--- src/rtl/multi_channel_debouncer.sv ---
// N-channel debouncer: 2-FF synchroniser, per-channel polarity, debounce counter, rise/fall pulses.
// Optional auto-repeat while held is built only when the HOLD_REPEAT_EN macro is defined.
module multi_channel_debouncer #(
  parameter int                  CHANNELS      = 4,
  parameter int                  CNT_W         = 20,
  parameter int                  DEBOUNCE_TIME = 50000,
  parameter logic [CHANNELS-1:0] INVERT_MASK   = '0,
  parameter int                  HOLD_TIME     = 25000000,
  parameter int                  REPEAT_TIME   = 5000000
) (
  input  logic                clk,
  input  logic                rst,
  input  logic [CHANNELS-1:0] noisy_in,
  output logic [CHANNELS-1:0] stable_out,
  output logic [CHANNELS-1:0] rise_pulse,
  output logic [CHANNELS-1:0] fall_pulse,
  output logic [CHANNELS-1:0] repeat_pulse
);

  localparam logic [CNT_W-1:0] CNT_LAST = CNT_W'(DEBOUNCE_TIME - 1);

  if (CHANNELS < 1) begin : g_bad_channels
    $error("CHANNELS must be at least 1");
  end
  if (DEBOUNCE_TIME < 1 || DEBOUNCE_TIME > (2 ** CNT_W) - 1) begin : g_bad_debounce
    $error("DEBOUNCE_TIME must be in 1 .. 2**CNT_W-1");
  end
  if (HOLD_TIME < 1 || REPEAT_TIME < 1) begin : g_bad_hold
    $error("HOLD_TIME and REPEAT_TIME must be at least 1");
  end

  logic [CHANNELS-1:0] logical_in;
  logic [CHANNELS-1:0] sync_meta;
  logic [CHANNELS-1:0] sync_q;

  // Inversion happens before synchronisation so everything downstream is active-high.
  assign logical_in = noisy_in ^ INVERT_MASK;

  always_ff @(posedge clk or negedge rst) begin
    if (!rst) begin
      sync_meta <= '0;
      sync_q    <= '0;
    end else begin
      sync_meta <= logical_in;
      sync_q    <= sync_meta;
    end
  end

  for (genvar i = 0; i < CHANNELS; i++) begin : g_ch
    logic [CNT_W-1:0] cnt;
    logic             stable_r;
    logic             rise_r;
    logic             fall_r;
    logic             mismatch;
    logic             flip;

    assign mismatch = sync_q[i] ^ stable_r;
    assign flip     = mismatch && (cnt == CNT_LAST);

    always_ff @(posedge clk or negedge rst) begin
      if (!rst) begin
        cnt      <= '0;
        stable_r <= 1'b0;
        rise_r   <= 1'b0;
        fall_r   <= 1'b0;
      end else begin
        rise_r <= flip && sync_q[i];
        fall_r <= flip && !sync_q[i];
        // A bounce or a completed flip both restart the count from zero.
        if (!mismatch || flip) begin
          cnt <= '0;
        end else begin
          cnt <= cnt + 1'b1;
        end
        if (flip) begin
          stable_r <= sync_q[i];
        end
      end
    end

    assign stable_out[i] = stable_r;
    assign rise_pulse[i] = rise_r;
    assign fall_pulse[i] = fall_r;

`ifdef HOLD_REPEAT_EN
    localparam int HOLD_MAX = (HOLD_TIME > REPEAT_TIME) ? HOLD_TIME : REPEAT_TIME;
    localparam int HOLD_W   = $clog2(HOLD_MAX + 1);
    localparam logic [HOLD_W-1:0] HOLD_LAST = HOLD_W'(HOLD_TIME - 1);
    localparam logic [HOLD_W-1:0] REP_LAST  = HOLD_W'(REPEAT_TIME - 1);

    logic [HOLD_W-1:0] hold_cnt;
    logic              repeating;
    logic              rep_r;

    // hold_cnt measures cycles since the rise (or since the last repeat); a falling flip clears it.
    always_ff @(posedge clk or negedge rst) begin
      if (!rst) begin
        hold_cnt  <= '0;
        repeating <= 1'b0;
        rep_r     <= 1'b0;
      end else begin
        rep_r <= 1'b0;
        if (!stable_r || flip) begin
          hold_cnt  <= '0;
          repeating <= 1'b0;
        end else if (hold_cnt == (repeating ? REP_LAST : HOLD_LAST)) begin
          hold_cnt  <= '0;
          repeating <= 1'b1;
          rep_r     <= 1'b1;
        end else begin
          hold_cnt <= hold_cnt + 1'b1;
        end
      end
    end

    assign repeat_pulse[i] = rep_r;
`else
    assign repeat_pulse[i] = 1'b0;
`endif
  end

endmodule

--- config.mk ---
export PLATFORM = asap7
export DESIGN_NAME = multi_channel_debouncer
export DESIGN_NICKNAME = d
export VERILOG_FILES = /design/src/rtl/multi_channel_debouncer.sv
export SDC_FILE = /design/constraint.sdc
export NUM_CORES = 1
export LEC_CHECK = 0
export BUFFER_PORTS_ARGS = -buffer_cell BUFx2_ASAP7_75t_R
export CAP_MARGIN = 40
export CORE_ASPECT_RATIO = 0.5
export CORE_UTILIZATION = 47
export CORNER = BC
export DETAILED_ROUTE_END_ITERATION = 16
export PLACE_DENSITY = 0.68
export SLEW_MARGIN = 5
export SYNTH_ARGS = -nofsm -noshare
export SYNTH_HDL_FRONTEND = slang
export SYNTH_SLANG_ARGS = --single-unit
export TNS_END_PERCENT = 20
--- constraint.sdc ---
# times in ps, capacitances in fF
create_clock -name clk -period 230 [get_ports clk]
set_clock_uncertainty 20 [all_clocks]
set_input_delay 34.5 -clock clk [delete_from_list [all_inputs] [get_ports clk]]
set_output_delay 34.5 -clock clk [all_outputs]
set_load 1 [all_outputs]
==> impl_results.html <==
<table>
<tr><th>Metric</th><th>Value</th></tr>
<tr><th colspan="2">Status</th></tr>
<tr><td>Status</td><td>finished, final reports clean</td></tr>
<tr><th colspan="2">Worst setup path</th></tr>
<tr><td>Worst reg-to-reg path cell count</td><td>5</td></tr>
<tr><td>Kind of critical path</td><td>reg2reg</td></tr>
<tr><td>Reg-to-reg slack, setup</td><td>2 ps</td></tr>
<tr><td>Startpoint class of the critical path</td><td>flop</td></tr>
<tr><td>Data required time of the critical path</td><td>246 ps</td></tr>
<tr><td>Reg2reg end</td><td>g_ch[1].cnt[18]</td></tr>
<tr><td>Timing startpoint of the critical path</td><td>g_ch[1].cnt[1]</td></tr>
<tr><td>Data arrival time of the critical path</td><td>about 240 ps</td></tr>
<tr><td>Critical path capture point type</td><td>flop</td></tr>
<tr><td>Max FO, Critical Path</td><td>4</td></tr>
<tr><td>Setup crit end</td><td>g_ch[1].cnt[18]</td></tr>
<tr><td>Startpoint of the most critical register-to-register path</td><td>g_ch[1].cnt[1]</td></tr>
<tr><th colspan="2">Power and ir drop</th></tr>
<tr><td>Reported net switching power</td><td>a little under 0.3 mW</td></tr>
<tr><td>Power per Cell Area</td><td>slightly above 10000 mW/mm²</td></tr>
<tr><td>Net switching share of the total power</td><td>33.55%</td></tr>
<tr><td>Share of power burned in the clock network</td><td>45.0%</td></tr>
<tr><td>Sequential group share of total power</td><td>about 45%</td></tr>
<tr><td>Leakage power</td><td>about 44 nW</td></tr>
<tr><td>Internal</td><td>0.5797 mW</td></tr>
<tr><td>Overall power consumption</td><td>a little under 0.9 mW</td></tr>
<tr><td>Combinational fraction of design power</td><td>roughly a tenth</td></tr>
<tr><td>Worst ir drop on vdd</td><td>between 0.003 and 0.004 V</td></tr>
<tr><th colspan="2">Worst hold path</th></tr>
<tr><td>Worst hold-check path type</td><td>in2async</td></tr>
<tr><th colspan="2">Synthesis</th></tr>
<tr><td>Yosys cell types</td><td>27</td></tr>
<tr><td>Most common cell in the netlist</td><td>DFFASRHQNx1_ASAP7_75t_R</td></tr>
<tr><td>Flops &amp; latches, synth</td><td>100</td></tr>
<tr><td>Number of instances in the synthesized netlist</td><td>437</td></tr>
<tr><td>Synthesized area per cell</td><td>~0.16 µm²</td></tr>
<tr><td>Synth warnings</td><td>1</td></tr>
<tr><td>Top_reg_cell synth</td><td>DFFASRHQNx1_ASAP7_75t_R</td></tr>
<tr><td>Synthesized area</td><td>69.79 µm²</td></tr>
<tr><td>Most area-hungry cell type in the Yosys netlist</td><td>DFFASRHQNx1_ASAP7_75t_R</td></tr>
<tr><td>Cell types with the largest area share after synthesis</td><td>DFFASRHQNx1_ASAP7_75t_R, AND3x1_ASAP7_75t_R, NAND2x1_ASAP7_75t_R</td></tr>
<tr><td>Share of synthesized registers carrying an async set or reset</td><td>between 90% and 100%</td></tr>
<tr><td>Fraction of synthesized cell area taken by the top area cell type</td><td>approximately 54%</td></tr>
<tr><td>Proportion of synthesized chip area in sequential cells</td><td>54.31%</td></tr>
<tr><td>Most instantiated cells after synthesis</td><td>DFFASRHQNx1_ASAP7_75t_R, AND3x1_ASAP7_75t_R, NAND2x1_ASAP7_75t_R, OR3x1_ASAP7_75t_R, INVx1_ASAP7_75t_R</td></tr>
<tr><th colspan="2">Drt</th></tr>
<tr><td>Average detailed-routed wire length per instance</td><td>roughly 1.5 µm</td></tr>
<tr><td>Per-cell via count in the routed design</td><td>6.525</td></tr>
<tr><td>Number of DRC markers after the initial detailed-route iteration</td><td>roughly 110</td></tr>
<tr><td>Routed via count</td><td>between 4000 and 5000</td></tr>
<tr><td>Remaining antenna violation count</td><td>0</td></tr>
<tr><td>Count of TritonRoute iterations in the first routing pass</td><td>3</td></tr>
<tr><td>DRC errors left</td><td>0</td></tr>
<tr><td>Post-Route WL</td><td>1083 µm</td></tr>
<tr><th colspan="2">Clock tree</th></tr>
<tr><td>Sink count of the clock tree</td><td>100</td></tr>
<tr><td>CTS root buf</td><td>BUFx4_ASAP7_75t_R</td></tr>
<tr><td>Num CTS Buffers</td><td>9</td></tr>
<tr><td>Buffer depth of the longest clock path</td><td>2</td></tr>
<tr><td>TritonCTS clock tree</td><td>built</td></tr>
<tr><td>Clk slew on worst S/H paths</td><td>24 ps</td></tr>
<tr><td>Number of levels the H-tree was split into</td><td>3</td></tr>
<tr><td>Skew-Pair Late Insertion Delay</td><td>50 ps</td></tr>
<tr><th colspan="2">Die</th></tr>
<tr><td>Initial cell density of the core</td><td>48.56%</td></tr>
<tr><td>Die Y-Extent</td><td>10.62 µm</td></tr>
<tr><td>Number of ports placed on the die boundary</td><td>22</td></tr>
<tr><td>Die width</td><td>19.23 µm</td></tr>
<tr><td>Area inside the core boundary</td><td>143.7 µm²</td></tr>
<tr><td>Die outline area</td><td>approximately 200 µm²</td></tr>
<tr><td>Placement Rows</td><td>31</td></tr>
<tr><th colspan="2">STA</th></tr>
<tr><td>Count of final setup violators</td><td>0</td></tr>
<tr><td>TNS Setup</td><td>0 ps</td></tr>
<tr><td>Slew Limit Fails</td><td>0</td></tr>
<tr><td>Smallest hold slack</td><td>3.526 ps</td></tr>
<tr><td>Number of endpoints with negative hold slack in the final report</td><td>0</td></tr>
<tr><td>Slew HR</td><td>around 74%</td></tr>
<tr><td>Slew of the pin with the lowest slew margin</td><td>~82 ps</td></tr>
<tr><td>Shortest period the worst path allows</td><td>227.8 ps</td></tr>
<tr><td>Crit share post-route</td><td>99.02%</td></tr>
<tr><td>RSZ-0062 raised after global routing</td><td>yes</td></tr>
<tr><td>Timing-limited maximum frequency</td><td>approximately 4400 MHz</td></tr>
<tr><td>Least setup slack across all paths after layout</td><td>2.245 ps</td></tr>
<tr><th colspan="2">Final layout</th></tr>
<tr><td>Layout Nets</td><td>between 600 and 700</td></tr>
<tr><td>Area growth, synth to finish</td><td>22.29%</td></tr>
<tr><td>Number of diodes added for antenna fixing</td><td>0</td></tr>
<tr><td>Non-filler instance count after layout</td><td>699</td></tr>
<tr><td>Fraction of layout instances using a drive strength above 1</td><td>30.93%</td></tr>
<tr><td>Design area</td><td>~85 µm²</td></tr>
<tr><td>Fraction of the core area covered by cells at the end of the flow</td><td>around three fifths</td></tr>
<tr><th colspan="2">Place</th></tr>
<tr><td>Placed Instance Area</td><td>82.00 µm²</td></tr>
<tr><td>DP Wirelength</td><td>between 700 and 800 µm</td></tr>
<tr><td>Cell total after placement</td><td>663</td></tr>
<tr><td>Quantity of I/O buffers inserted on ports</td><td>17</td></tr>
<tr><td>Minimum setup slack after placement</td><td>~3.7 ps</td></tr>
<tr><td>Global placement routability congestion</td><td>0.5642</td></tr>
<tr><th colspan="2">Global route</th></tr>
<tr><td>Maximum number of pins on one net before global-route repair</td><td>27</td></tr>
<tr><td>First-pass GRT wire length</td><td>~1900 µm</td></tr>
<tr><td>Remaining global-route overflow</td><td>0</td></tr>
<tr><td>Via count of the first global-routing pass</td><td>4217</td></tr>
<tr><td>Overall global routing resource usage</td><td>7.009%</td></tr>
<tr><th colspan="2">Flow run</th></tr>
<tr><td>Max-cap violation count</td><td>0</td></tr>
</table>
## layer usage
metal  up-vias  track usage [%]  routed length (µm)  part of all wire (%)
M1        1770                -                   -                     -
M2        2556            16.45                 450                    42
M3         217            14.11                 522                    48
M4          18            2.432                  94                   8.7
M5           0            1.215                  15                   1.4
M6           0                0                   0                     0
M7           -                0                   0                     0
## state kept, by name, summed over array words and instances (netlist names)
register       flops
sync_q             4
sync_meta          4
g_ch.rise_r        4
g_ch.fall_r        4
g_ch.stable_r      4
g_ch.cnt          80
## how the worst min path moves through the flow
stage | from | to
after detailed placement | sync_meta[1] | sync_q[1]
after floorplan | rst | g_ch[0].cnt[0]
final | rst | g_ch[2].cnt[0]
after CTS | rst | g_ch[0].cnt[19]
after global routing | rst | g_ch[2].cnt[14]
after global placement | sync_meta[1] | sync_q[1]
## critical path, cell delays in order (launching register included)
cell                     delay, ps
DFFASRHQNx1_ASAP7_75t_R         46
OR4x1_ASAP7_75t_R               35
OR4x1_ASAP7_75t_R               35
OR4x1_ASAP7_75t_R               37
XOR2x2_ASAP7_75t_R              27
AND2x2_ASAP7_75t_R              14
## area by class of cell
class / count / area (µm²)
Clock buffer: 11 / 1.327
Clock inverter: 5 / 0.4811
Fill cell: 769 / 58.38
Inverter: 28 / 1.225
Multi-Input combinational cell: 282 / 28.69
Sequential cell: 100 / 37.91
Tap cell: 62 / 1.808
Tie cell: 104 / 4.549
Timing Repair Buffer: 107 / 9.360
## cells by family after synthesis
logic type	Yosys count	synth area share, %
buf+inv	53	4.554
xor+xnor	25	5.745
simple gates	226	30.10
other cells	2	0.1253
compound gates	31	5.160
flops	100	54.31
## cells in the final DEF (no fill, tap or decap), drive strengths merged
master / instances
AND2: 18
AND3: 63
AND4: 5
AND5: 3
AOI21: 3
BUF: 118
DFFASRHQN: 100
INV: 33
NAND2: 44
NOR2: 10
NOR3: 3
OA21: 1
OA211: 5
OAI21: 22
OR2: 14
OR3: 35
OR4: 24
OR5: 7
TIEHI: 100
TIELO: 4
XNOR2: 3
XOR2: 22
## power by group through the flow
stage	logic (mW)	registers, mW	clock network [mW]
2_1_floorplan	0.0472	0.407	0
3_3_place_gp	0.0823	0.403	0
3_5_place_dp	0.0829	0.403	0
4_1_cts	0.0899	0.390	0.400
5_1_grt	0.0961	0.391	0.418
6_report	0.0902	0.390	0.392
## what timing repair did
action / CTS / global route
setup endpoints to repair: 2 / 20
resized for setup: 0 / 2
pin swaps: 3 / 3
hold buffers: 19 / 0
setup buffers: 1 / 0
hold endpoints to repair: 28 / 0
Note: power is estimated with default switching activity, not from simulation.
